$ cat config.mk
export PLATFORM = ihp-sg13g2
export DESIGN_NAME = write_buffer
export DESIGN_NICKNAME = d
export VERILOG_FILES = /design/src/rtl/write_buffer.sv
export SDC_FILE = /design/constraint.sdc
export NUM_CORES = 1
export LEC_CHECK = 0
export BUFFER_PORTS_ARGS = -buffer_cell sg13g2_buf_2
export CAP_MARGIN = 20
export CORE_MARGIN = 22
export CORE_UTILIZATION = 58
export CTS_BUF_LIST = sg13g2_buf_2
export DETAILED_ROUTE_END_ITERATION = 8
export PLACE_DENSITY = 0.83
export SLEW_MARGIN = 0
export SYNTH_ARGS = -nofsm -noshare
export SYNTH_HDL_FRONTEND = slang
export SYNTH_SLANG_ARGS = --single-unit
$ cat constraint.sdc
create_clock -name clk -period 1.5 [get_ports clk]
set_input_delay 0.075 -clock clk [delete_from_list [all_inputs] [get_ports clk]]
set_output_delay 0.075 -clock clk [all_outputs]
set_load 0.02 [all_outputs]
$ cat src/rtl/write_buffer.sv
// write_buffer: posted-store FIFO between the cache controller and the SRAM controller.
// Define WB_FORWARD_EN to let loads hit buffered stores and bypass queued drains.
module write_buffer #(
  parameter int DEPTH = 4
) (
  input  logic        clk,
  input  logic        rst,
  input  logic        MEM_W_EN,
  input  logic        MEM_R_EN,
  input  logic [31:0] address,
  input  logic [31:0] wdata,
  output logic [31:0] rdata,
  output logic        ready,
  output logic        empty,
  output logic        sram_w_en,
  output logic        sram_r_en,
  output logic [31:0] sram_address,
  output logic [31:0] sram_wdata,
  input  logic [31:0] sram_rdata,
  input  logic        sram_ready
);
  localparam int PW = $clog2(DEPTH);
  localparam logic [PW:0] FULL = (PW+1)'(DEPTH);
  typedef enum logic [1:0] {IDLE, DRAIN, READ, GAP} state_t;
  state_t state_q, state_d;
  logic [31:0] mem_addr_q [DEPTH];
  logic [31:0] mem_data_q [DEPTH];
  logic [PW-1:0] head_q, head_d, tail_q, tail_d;
  logic [PW:0] count_q, count_d;
  logic [31:0] raddr_q, raddr_d;
  logic store, load, enq, deq, fwd_hit, load_go, read_done;
  logic [31:0] fwd_data;
  assign store = MEM_W_EN;
  assign load = MEM_R_EN & ~MEM_W_EN;
  assign empty = count_q == '0;
  assign enq = store & (count_q != FULL);
  assign deq = (state_q == DRAIN) & sram_ready;
  assign read_done = (state_q == READ) & sram_ready;
`ifdef WB_FORWARD_EN
  logic [PW-1:0] fwd_idx;
  // Walk oldest to newest so the youngest matching store wins.
  always_comb begin
    fwd_hit = 1'b0;
    fwd_data = '0;
    fwd_idx = '0;
    for (int k = 0; k < DEPTH; k++) begin
      fwd_idx = head_q + PW'(k);
      if (((PW+1)'(k) < count_q) && (mem_addr_q[fwd_idx][31:2] == address[31:2])) begin
        fwd_hit = 1'b1;
        fwd_data = mem_data_q[fwd_idx];
      end
    end
  end
  assign load_go = load & ~fwd_hit;
`else
  assign fwd_hit = 1'b0;
  assign fwd_data = '0;
  assign load_go = load & empty;
`endif
  always_ff @(posedge clk or negedge rst) begin
    if (!rst) begin
      state_q <= IDLE;
      head_q <= '0;
      tail_q <= '0;
      count_q <= '0;
      raddr_q <= '0;
    end else begin
      state_q <= state_d;
      head_q <= head_d;
      tail_q <= tail_d;
      count_q <= count_d;
      raddr_q <= raddr_d;
    end
  end
  always_ff @(posedge clk) begin
    if (enq) begin
      mem_addr_q[tail_q] <= address;
      mem_data_q[tail_q] <= wdata;
    end
  end
  always_comb begin
    head_d = deq ? head_q + 1'b1 : head_q;
    tail_d = enq ? tail_q + 1'b1 : tail_q;
    count_d = count_q + (PW+1)'(enq) - (PW+1)'(deq);
    raddr_d = (state_q == IDLE && load_go) ? address : raddr_q;
  end
  // Loads take priority over drains; a started transaction always runs to sram_ready.
  always_comb begin
    state_d = state_q == IDLE ? (load_go ? READ : (empty ? IDLE : DRAIN))
            : state_q == GAP  ? IDLE
            : (sram_ready ? GAP : state_q);
  end
  always_comb begin
    sram_w_en = state_q == DRAIN;
    sram_r_en = state_q == READ;
    sram_address = state_q == DRAIN ? mem_addr_q[head_q] : (state_q == READ ? raddr_q : '0);
    sram_wdata = state_q == DRAIN ? mem_data_q[head_q] : '0;
    ready = rst & (store ? (count_q != FULL) : (load & (fwd_hit | read_done)));
    rdata = (load & fwd_hit) ? fwd_data : ((load & read_done) ? sram_rdata : '0);
  end
endmodule

Word level (Yosys, flattened, before mapping)
Memory sizes are Yosys's and may differ from the RTL's.
Cells that the tools add are included.
W data, S select, Z words.
{ "word_totals": {"mem_count": 2, "latch_bits": 0, "word_cells": 39, "ff_bits": 41, "ramBits": 256, "output_inout_bits": 100, "rom_bits": 0} }
{ "mem_list": {"columns": ["name", "words", "width", "read_ports", "rd_ports_with_merged_regs", "write_ports", "line", "text"], "rows": [
  ["mem_addr_q", 4, 32, 1, 0, 1, "26", "logic [31:0] mem_addr_q [DEPTH];"],
  ["mem_data_q", 4, 32, 1, 0, 1, "27", "logic [31:0] mem_data_q [DEPTH];"]
]} }
{ "classes": {"n_bitwise": 8, "shift": 0, "n_eq_ne": 4, "n_reduce_logical": 4, "mul": 0, "n_lt_le_gt_ge": 0, "div_mod_pow": 0, "addsub": 4, "muxes": 12} }
{ "op_table": {"columns": ["op", "n"], "rows": [
  ["$mux W32", 4],
  ["$mux W2", 4],
  ["$and A1 B1 Y1", 7],
  ["$add A2 B1 Y2 const B", 2],
  ["$eq A2 B2 Y1 const B", 2],
  ["$mux W1", 4],
  ["$add A3 B1 Y3", 1],
  ["$logic_not A3 Y1", 1],
  ["$ne A3 B3 Y1 const B", 1],
  ["$reduce_bool A3 Y1", 1],
  ["$sub A3 B1 Y3", 1],
  ["$eq A2 B1 Y1 const B", 1],
  ["$logic_not A2 Y1", 1],
  ["$logic_and A1 B1 Y1", 1],
  ["$not A1 Y1", 1]
]} }

Longest topological paths before layout
Gate-level depths: netlist of the first run.
{ "depth": {"word_depth": 5, "depth_mapped": 8, "depth_no_buf": 4} }

Worst setup path before layout of the first run
Ideal clock, no wire load.
{ "synth_timing": {"path_kind": "register to register", "startpoint": "register count_q[0]", "endpoint": "memory mem_addr_q[0][0]", "path_slack_ns": 0.367, "stages_incl_launch_ff": 8, "path_buffers": 3, "synth_period_minus_slack_ns": 1.133, "t_arrival_ns": 1.011, "t_required_ns": 1.378, "cell_sequence": "dfrbpq_1 or2_1 buf_4 o21ai_1 or3_2 buf_16 buf_16 mux2_1"} }
{ "synth_via": {"elab_chain_len": 4} }
{ "synth_lines": {"columns": ["item", "line", "text"], "rows": [
  ["start, declared", "29", "logic [PW:0] count_q, count_d;"],
  ["start signal, assigned", "71", "count_q <= count_d;"],
  ["$ne A3 B3 Y1", "36", "assign enq = store & (count_q != FULL);"],
  ["$and A1 B1 Y1", "36", null],
  ["$mux W1", "76", "if (enq) begin"],
  ["$mux W1 (not written as such)", "77", "mem_addr_q[tail_q] <= address;"],
  ["end, declared", "26", null]
]} }
No other way between the ends.

Final worst setup path of the first run
{ "layout_timing": {"startpoint": "input port MEM_W_EN", "endpoint": "output port rdata[10]"} }
{ "layout_via": {"elab_chain_len": 4} }
{ "layout_lines": {"columns": ["item", "line", "text"], "rows": [
  ["start, declared", "8", "input logic MEM_W_EN,"],
  ["$not A1 Y1", "34", "assign load = MEM_R_EN & ~MEM_W_EN;"],
  ["$and A1 B1 Y1", "34", null],
  ["$and A1 B1 Y1", "99", "rdata = (load & fwd_hit) ? fwd_data : ((load & read_done) ? sram_rdata : '0);"],
  ["$mux W32", "99", null],
  ["end, declared", "12", "output logic [31:0] rdata,"]
]} }
No other way between the ends.

==> results of run 1 <==
[worst max-delay path, stage by stage]
cell,delay [ns]
dlygate4sd3_1,0.36
buf_2,0.13
nor2b_1,0.19
and3_2,0.26
buf_8,0.12
buf_16,0.07
and2_1,0.14
buf_8,0.11
[cells by family (layout without fill, tap and decap cells)]
family | Yosys count | after routing
xor gates and xnor gates | 5 | 5
AOI/OAI and AO/OA | 40 | 40
other | 1 | 256
DFF | 297 | 297
buffers and inverters | 106 | 561
muxes | 352 | 352
and+or+nand+nor | 93 | 93
[stage by stage]
step / setup TNS [ns] / total power (W)
after detailed placement: 0 / 0.0282
after floorplan: 0 / 0.0253
final: -0.0362 / 0.0330
after global routing: -7.93 / 0.0344
after CTS: -0.00479 / 0.0319
after global placement: 0 / 0.0279
[layer usage]
metal | global-route usage (%) | vias to the layer above | routed length [µm]
Metal4 | 0.0279 | 0 | 1070
Metal3 | 15.5 | 170 | 21500
Metal1 | - | 4651 | -
Metal5 | 0 | - | 0
Metal2 | 24.2 | 4115 | 26100
[cell usage after synthesis, types with 6 or more instances]
cell,n,area share [%]
buf_16,7,1.3
mux2_1,284,21
a22oi_1,32,1.4
dfrbpq_1,297,58
buf_1,19,0.55
buf_2,14,0.51
inv_1,37,0.80
buf_8,23,2.2
buf_4,6,0.35
and2_1,64,2.3
mux4_1,64,9.7
[worst max path at each step]
| stage | cells past startpoint | from | endpoint | slack [ns] |
|---|---|---|---|---|
| after floorplan | 7 | count_q[0]$_DFF_PN0_ | mem_addr_q[0][0]$_DFFE_PP_ | 0.37 |
| after global placement | 6 | count_q[0]$_DFF_PN0_ | mem_data_q[0][7]$_DFFE_PP_ | 0.19 |
| after detailed placement | 6 | count_q[0]$_DFF_PN0_ | mem_data_q[0][21]$_DFFE_PP_ | 0.14 |
| after CTS | 6 | head_q[0]$_DFFE_PN0P_ | sram_address[27] | -0.005 |
| after global routing | 6 | head_q[1]$_DFFE_PN0P_ | sram_address[17] | -0.15 |
| final | 8 | MEM_W_EN | rdata[10] | -0.02 |
[power by group]
group          switching, W  internal (W)
logic               0.00467       0.00751
clock network       0.00197       0.00133
registers           0.00143        0.0161
[sequential cells by signal (all words and copies together), names as in the netlist]
name,flops
count_q,3
raddr_q,32
tail_q,2
mem_data_q,128
state_q,2
head_q,2
mem_addr_q,128
[layout make-up]
type | instances | area, µm² | area share [%]
Timing Repair Buffer | 392 | 5360 | 16.7
Inverter | 37 | 210 | 0.655
Clock inverter | 35 | 192 | 0.598
Tie cell | 256 | 1860 | 5.78
Clock buffer | 97 | 880 | 2.74
Sequential cell | 297 | 14600 | 45.3
Multi-Input combinational cell | 490 | 9080 | 28.3
[repair_timing]
| item | CTS | global route |
|---|---|---|
| setup endpoints to repair | 95 | 97 |
| pin swaps | 4 | 26 |
| resized for setup | 70 | 87 |
| hold buffers | 68 | 0 |
| setup buffers | 9 | 8 |
| hold endpoints to repair | 296 | 0 |
==> out/qor.csv, run 1 <==
stage;metric;value;unit
yosys;post_synth_and_or_nand_nor_area_fraction;3.56;%
placed_design;placedInstanceArea;0.0285;mm²
finish;finalNetCount;1661;
finish;fin_util;75.9;%
clock_tree;clk_root_buffer_cell;buf_2;
clock_tree;numCtsBuffers;86;
finish;layout_common_cells;303 x buf_2, 293 x dfrbpq_1, 284 x mux2_1, 256 x tiehi, 68 x dlygate4sd3_1;
worst_setup_path;setup.reg_to_reg.worst_slack;0.12;ns
sta;max-slew-margin-rel;90.5;%
clock_tree;clock_latency;0.50;ns
yosys;yosys-mux-area-fraction;30.6;%
floorplanning;coreArea;0.0423;mm²
yosys;ys_warn_count;1;
placed_design;dp_hpwl;34500;µm
worst_setup_path;cp_data_arrival_time;1.45;ns
worst_hold_path;min-delay-path-class;in2reg;
yosys;total_standard_cell_area_after_synthesis;0.0250;mm²
finish;layout-drive-gt1-share;26.0;%
global_route;vias_in_the_first_global_route;9711;
yosys;yosys_most_used_dff;dfrbpq_1;
clock_tree;clk_pin_slew;0.05;ns
worst_hold_path;timing.hold.worst.start;wdata[5];
finish;area.growth.synth_to_final;28.4;%
sta;worst-slew-pin-transition;0.239;ns
sta;timing.fmax;658;MHz
sta;timing.final.crit_period;1.52;ns
floorplanning;top_level_ports;201;
floorplanning;die_x;252;µm
global_route;grt_first_pass_wirelength;71000;µm
route;post-route-drc-count;0;
yosys;ys_ff_latch;297;
global_route;globalRoute.totalOverflow;0;
route;drt-initial-drc-count;403;
run;drv.max_cap_violation_count;0;
route;routed_wl;48700;µm
yosys;synth-compound-area-share;1.70;%
yosys;post_synth.cell_area_avg;28.0;µm²
placed_design;number_of_placed_cells_counting_well_taps;1388;
sta;final.period_utilization;101;%
floorplanning;die_y;252;µm
sta;timing.final.setup_violations;4;
worst_setup_path;worst-endpoint-required;1.42;ns
worst_setup_path;worstReg2RegEnd;mem_data_q[0][19]$_DFFE_PP_;
yosys;synth_seq_area_share;58.1;%
yosys;dominant_combinational_cell_family_by_area_after_synthesis;multiplexers;
yosys;synthDistinctLibCells;32;
power;power_density;1030;mW/mm²
sta;fanout_violations;1;
route;post_drt_antenna_nets;0;
clock_tree;clk_sinks;297;
status;outcome;finished, violations left;
sta;hold_slack;0.166;ns
sta;report.final.hold_viol_count;0;
finish;layout_commonest_cell;buf_2;
worst_setup_path;crit_fanout;7;
finish;post-route-cell-area;0.0321;mm²
sta;worst_clock_skew;0.0381;ns
sta;drv_slew;0;
route;dr.pass1.iters;4;
power;ir_drop;0.0190;V
sta;final_critical_path_setup_slack;-0.0203;ns
finish;layout.cells.non_filler;1604;
floorplanning;rows;54;
status;failed_checks;fanout limit, setup timing;
placed_design;port_buffers;200;
worst_setup_path;crit_path_end_kind;output pin;
route;via_count;8936;
route;wire_per_inst;30.3;µm
floorplanning;die-area;0.0634;mm²
worst_setup_path;crit_path_start_kind;input pin;
worst_setup_path;timing.rr.start;count_q[0]$_DFF_PN0_;
worst_hold_path;timing.hold.worst_path_depth;3;
worst_setup_path;critical_setup_path_kind;in2out;
clock_tree;htreeDepth;4;
placed_design;routabilityCongestion;0.549;
clock_tree;ctsLongestPathBuffers;3;
yosys;synth_xor_xnor_area_share;0.290;%
placed_design;detailedPlace.worstSlack;0.136;ns
power;leakage_power_of_the_design;931;nW
finish;filler_cell_count;1529;
global_route;globalRouteTotalUtil;9.70;%
worst_hold_path;whs_endpoint;mem_data_q[2][5]$_DFFE_PP_;
floorplanning;initial_core_util;59.1;%
worst_setup_path;worstRegToRegCells;6;
sta;grt_setup_unrepaired;yes;
yosys;synth_cells;894;
global_route;maximum_number_of_pins_on_one_net_before_global_route_repair;17;
finish;antenna_cells;0;
clock_tree;cts_tree;done;
route;route.detailed.vias_per_inst;5.57;
global_route;grt_antenna_before_repair;0;
floorplanning;taps;0;
(Power assumes the default switching activity.)
==> run 2: changes to the inputs <==
- SETUP_SLACK_MARGIN: default -> 0.2
==> run 2 against run 1 <==
Against the previous run: the run still ends with fanout limit, setup timing unresolved; final cell count increased by 2.4%; via count increased by 3.4%; routed wire length increased by 7.1%; sequential share of layout area decreased by 2.0 points; clock power about the same; first-iteration DRC count increased by 16%; critical path type is now reg2out; largest cell class unchanged.
==> out/qor.csv, run 2 (same netlist as run 1, synthesis figures left out) <==
stage;metric;value;unit
route;drt-initial-drc-count;469;
sta;worst-slew-pin-transition;0.246;ns
finish;multiInputGateArea;0.00912;mm²
worst_setup_path;crit_path_end_kind;output pin;
clock_tree;ctsLongestPathBuffers;3;
worst_setup_path;cp-startpoint;state_q[1]$_DFFE_PN0P_;
floorplanning;die_y;252;µm
run;drv.max_cap_violation_count;0;
sta;max-slew-margin-rel;90.2;%
status;failed_checks;fanout limit, setup timing;
status;outcome;finished, violations left;
floorplanning;rows;54;
sta;fanout_violations;1;
floorplanning;initial_core_util;59.1;%
sta;timing.final.setup_violations;11;
floorplanning;die_x;252;µm
clock_tree;clk_pin_slew;0.07;ns
power;power_density;1030;mW/mm²
global_route;grt_antenna_before_repair;0;
route;via_count;9239;
worst_setup_path;crit_path_start_kind;register;
global_route;globalRoute.totalOverflow;0;
global_route;vias_in_the_first_global_route;9847;
route;routed_wl;52100;µm
finish;area.growth.synth_to_final;34.4;%
power;p_clk_share;9.6;%
power;power_switching;0.00852;W
finish;fin_util;79.5;%
sta;timing.fmax;656;MHz
finish;top_regs;mem_addr_q x128, mem_data_q x128, raddr_q x32;
route;route.detailed.vias_per_inst;5.63;
worst_hold_path;min-delay-path-class;in2reg;
power;ir_drop;0.0156;V
power;power_report.internal_total;0.0261;W
placed_design;port_buffers;200;
worst_setup_path;critical_setup_path_kind;reg2out;
sta;report.final.hold_viol_count;0;
route;wire_per_inst;31.7;µm
route;post_drt_antenna_nets;0;
power;sw_ratio;24.6;%
placed_design;routabilityCongestion;0.549;
power;leakage_power_of_the_design;889;nW
global_route;globalRouteTotalUtil;10.1;%
finish;layout_common_cells;291 x dfrbpq_1, 284 x mux2_1, 267 x buf_2, 256 x tiehi, 101 x buf_8;
finish;layout_commonest_cell;dfrbpq_1;
global_route;grt_first_pass_wirelength;73600;µm
clock_tree;clk_root_buffer_cell;buf_2;
floorplanning;die-area;0.0634;mm²
sta;final.period_utilization;102;%
placed_design;dp_hpwl;34500;µm
finish;ff_latch_area;0.0146;mm²
finish;antenna_cells;0;
sta;hold_slack;0.158;ns
route;post-route-drc-count;0;
sta;drv_slew;0;
finish;filler_cell_count;1399;
power;seq_power_share;50.6;%
clock_tree;cts_tree;done;
global_route;maximum_number_of_pins_on_one_net_before_global_route_repair;17;
route;dr.pass1.iters;4;
worst_setup_path;timing.rr.start;count_q[0]$_DFF_PN0_;
clock_tree;clock_latency;0.51;ns
worst_setup_path;cp_data_arrival_time;1.45;ns
clock_tree;clk_sinks;297;
floorplanning;taps;0;
sta;grt_setup_unrepaired;yes;
finish;layout-drive-gt1-share;28.4;%
clock_tree;htreeDepth;4;
power;report.power.total;0.0347;W
worst_setup_path;crit_fanout;8;
clock_tree;numCtsBuffers;86;
sta;timing.final.crit_period;1.53;ns
sta;final_critical_path_setup_slack;-0.0253;ns
finish;finalNetCount;1699;
worst_hold_path;timing.hold.worst.start;wdata[29];
floorplanning;top_level_ports;201;
power;comb_power_share;39.8;%
floorplanning;coreArea;0.0423;mm²
worst_setup_path;worst-endpoint-required;1.42;ns
sta;worst_clock_skew;0.0392;ns
## run 2: changes by cell type in the layout (fill, tap and decap cells not counted), moves of 10 or more
cell	change
and2_1	-18
and2_2	+18
buf_1	+10
buf_16	+13
buf_2	-36
buf_8	+42
## run 2: final timing paths
check | slack (ns) | endpoint | depth (start not counted)
max in group asynchronous | 0.79 | head_q[1]$_DFFE_PN0P_ | 4
setup / recovery | -0.03 | rdata[11] | 7
hold / removal | 0.16 | mem_data_q[3][29]$_DFFE_PP_ | 3
min in group asynchronous | 0.21 | raddr_q[9]$_DFFE_PN0P_ | 2
hold reg to reg | 0.32 | mem_data_q[1][8]$_DFFE_PP_ | 1
setup reg to reg | 0.23 | raddr_q[8]$_DFFE_PN0P_ | 7
## run 2: worst max-delay path: stages (launching register included)
cell      delay, ns
dfrbpq_2       0.20
nor2b_2        0.11
and3_2         0.21
buf_8          0.11
buf_8          0.07
buf_16         0.07
and2_1         0.11
buf_8          0.09
## run 2: metal layers
metal   global-route usage [%]  wire length, µm
Metal2                    25.7            28600
Metal5                       0                0
Metal3                    15.7            22100
Metal4                   0.230             1400
## run 2: through the flow
stage               setup WS, ns  cells  TNS, ns  area, µm²
floorplan                  0.367   1149        0      26900
global placement           0.194   1388        0      28500
detailed placement         0.136   1388        0      28500
CTS                     0.000702   1605        0      32000
global route              -0.176   1642   -10.34      33600
finish                   -0.0253   1642  -0.0970      33600
## run 2: power groups by stage
| stage | Clock (W) | Combinational [W] | Sequential [W] |
|---|---|---|---|
| 2_1_floorplan | 0 | 0.00825 | 0.0171 |
| 3_3_place_gp | 0 | 0.0103 | 0.0175 |
| 3_5_place_dp | 0 | 0.0105 | 0.0177 |
| 4_1_cts | 0.00328 | 0.0118 | 0.0175 |
| 5_1_grt | 0.00367 | 0.0145 | 0.0178 |
| 6_report | 0.00332 | 0.0138 | 0.0175 |
## run 2: cell type report
cell class              count  area share (%)
clock inverters            35           0.572
tie cells                 256            5.52
inverters                  37           0.631
clock buffers              97            2.62
repair buffers            430            20.3
flip-flops and latches    297            43.3
multi-input cells         490            27.1
## run 2: what timing repair did
item                                    CTS  global route
resized for setup                       149           138
pin swaps                                33            32
setup buffers                            16            37
endpoints found under the setup margin  175           337
hold buffers                             69             1
hold endpoints to repair                296             1
==> run 3: changes to the inputs <==
- CORE_ASPECT_RATIO: default -> 0.9
- SETUP_SLACK_MARGIN: 0.2 -> 0.1
==> run 3 against run 2 <==
Against the previous run: the flow still finishes with violations (fanout limit, setup timing); die area barely moved; via count down 0.37%; register-to-register slack worse by 0.10 ns; hold slack better by 0.0073 ns; setup slack improved by 0.013 ns; critical path depth shrank 1; utilization rose by 0.28 points; fmax grew 0.87%.
==> out/qor.csv, run 3 (same netlist as run 1, synthesis figures left out) <==
stage;metric;value;unit
floorplanning;initial_core_util;59.3;%
worst_setup_path;cpMaxStageDelayCell;dfrbpq_2;
placed_design;detailedPlace.worstSlack;0.0921;ns
power;power_density;1030;mW/mm²
placed_design;routabilityCongestion;0.597;
finish;fin_util;79.7;%
global_route;vias_in_the_first_global_route;9961;
status;outcome;finished, violations left;
sta;timing.final.crit_period;1.51;ns
global_route;grt_first_pass_wirelength;75300;µm
floorplanning;die_x;263;µm
finish;layout_commonest_cell;dfrbpq_1;
placed_design;port_buffers;200;
floorplanning;rows;51;
route;post-route-drc-count;0;
worst_setup_path;worstRegToRegCells;6;
worst_setup_path;crit_path_end_kind;output pin;
clock_tree;cts_tree;done;
route;routed_wl;51300;µm
placed_design;dp_hpwl;34400;µm
route;via_count;9205;
worst_setup_path;worst-endpoint-required;1.42;ns
route;post_drt_antenna_nets;0;
sta;timing.final.setup_violations;2;
floorplanning;top_level_ports;201;
worst_hold_path;min-delay-path-class;in2async;
power;leakage_power_of_the_design;884;nW
run;drv.max_cap_violation_count;0;
sta;final_critical_path_setup_slack;-0.0121;ns
floorplanning;coreArea;0.0422;mm²
worst_setup_path;worstReg2RegEnd;mem_addr_q[0][4]$_DFFE_PP_;
route;drt-initial-drc-count;535;
global_route;globalRouteTotalUtil;10.2;%
finish;multiInputGateArea;0.00911;mm²
clock_tree;numCtsBuffers;86;
sta;grt_setup_unrepaired;yes;
clock_tree;clk_root_buffer_cell;buf_2;
worst_setup_path;slowest_delay;0.27;ns
sta;max-slew-margin-rel;89.4;%
sta;report.final.hold_viol_count;0;
floorplanning;die-area;0.0634;mm²
finish;layout-drive-gt1-share;27.5;%
global_route;maximum_number_of_pins_on_one_net_before_global_route_repair;17;
finish;filler_cell_count;1387;
clock_tree;clk_pin_slew;0.05;ns
sta;tns;-0.0208;ns
route;route.detailed.vias_per_inst;5.64;
floorplanning;die_y;241;µm
worst_setup_path;crit_fanout;7;
clock_tree;clock_latency;0.48;ns
sta;worst-slew-pin-transition;0.265;ns
clock_tree;clk_sinks;297;
worst_setup_path;critical_setup_path_kind;reg2out;
sta;fanout_violations;1;
floorplanning;taps;0;
route;wire_per_inst;31.4;µm
worst_setup_path;crit_path_start_kind;register;
worst_setup_path;timing.rr.start;count_q[0]$_DFF_PN0_;
finish;finalNetCount;1692;
sta;drv_slew;0;
finish;antenna_cells;0;
clock_tree;ctsLongestPathBuffers;3;
power;ir_drop;0.0199;V
worst_setup_path;setup.reg_to_reg.worst_slack;0.13;ns
route;dr.pass1.iters;4;
worst_setup_path;cp_data_arrival_time;1.44;ns
sta;final.period_utilization;101;%
worst_setup_path;path_cells;buf_8 > buf_1 > mux4_1 > a22oi_1 > inv_1 > buf_2;
global_route;grt_antenna_before_repair;0;
finish;area.growth.synth_to_final;34.4;%
global_route;globalRoute.totalOverflow;0;
status;failed_checks;fanout limit, setup timing;
clock_tree;htreeDepth;4;
sta;worst_clock_skew;0.0391;ns
finish;ff_latch_area;0.0146;mm²
sta;timing.fmax;661;MHz
finish;top_regs;mem_addr_q x128, mem_data_q x128, raddr_q x32;
finish;layout_common_cells;291 x dfrbpq_1, 284 x mux2_1, 256 x tiehi, 248 x buf_2, 118 x buf_8;
sta;hold_slack;0.165;ns
run 3: critical path: cells and delay by family (launching register included):
kind / cells / cell delay (ns)
multiplexers: 1 / 0.24
flip-flops: 1 / 0.27
AO/OA/AOI/OAI: 1 / 0.09
buffers and inverters: 4 / 0.38
run 3: metal layers:
metal / GRT usage, % / wire length, µm / share of wire, %
Metal2: 26.3 / 29500 / 57
Metal3: 15.3 / 20800 / 41
Metal4: 0.336 / 1070 / 2.1
Metal5: 0 / 0 / 0
run 3: report_power, final:
part | internal [W] | switching [W] | total (W)
Clock | 0.00133 | 0.00199 | 0.00333
Combinational | 0.00884 | 0.00503 | 0.0139
Sequential | 0.0161 | 0.00149 | 0.0176
run 3: what timing repair did:
action	CTS	global route
endpoints found under the hold margin	299	0
endpoints found under the setup margin	107	208
setup buffers	21	22
cloned	0	0
pin swaps	42	23
hold buffers	69	0
resized for setup	151	100
run 3: cell type report:
| cell class | instances | share of cell area (%) |
|---|---|---|
| clock buffer | 97 | 2.62 |
| tie | 256 | 5.52 |
| timing repair buffer | 423 | 20.3 |
| inverter | 37 | 0.636 |
| clock inverter | 33 | 0.555 |
| sequential | 297 | 43.3 |
| multi-input combinational | 490 | 27.1 |
run 3: worst max-delay path by stage:
stage                                startpoint                     endpoint  slack (ns)  depth (start not counted)
after floorplan            count_q[0]$_DFF_PN0_   mem_addr_q[0][0]$_DFFE_PP_        0.37                          7
after global placement     count_q[0]$_DFF_PN0_  mem_data_q[0][11]$_DFFE_PP_        0.13                          5
after detailed placement   count_q[0]$_DFF_PN0_   mem_data_q[0][7]$_DFFE_PP_        0.09                          5
after CTS                 head_q[1]$_DFFE_PN0P_             sram_address[10]       -0.03                          6
after global routing      head_q[1]$_DFFE_PN0P_              sram_address[2]       -0.16                          6
final                     head_q[1]$_DFFE_PN0P_              sram_address[2]       -0.01                          6
run 3: metrics by stage:
step	power (W)	std cells	area (µm²)
finish	0.0348	1633	33600
global placement	0.0280	1391	28700
global route	0.0362	1633	33600
floorplan	0.0253	1149	26900
detailed placement	0.0283	1391	28700
CTS	0.0332	1611	32500
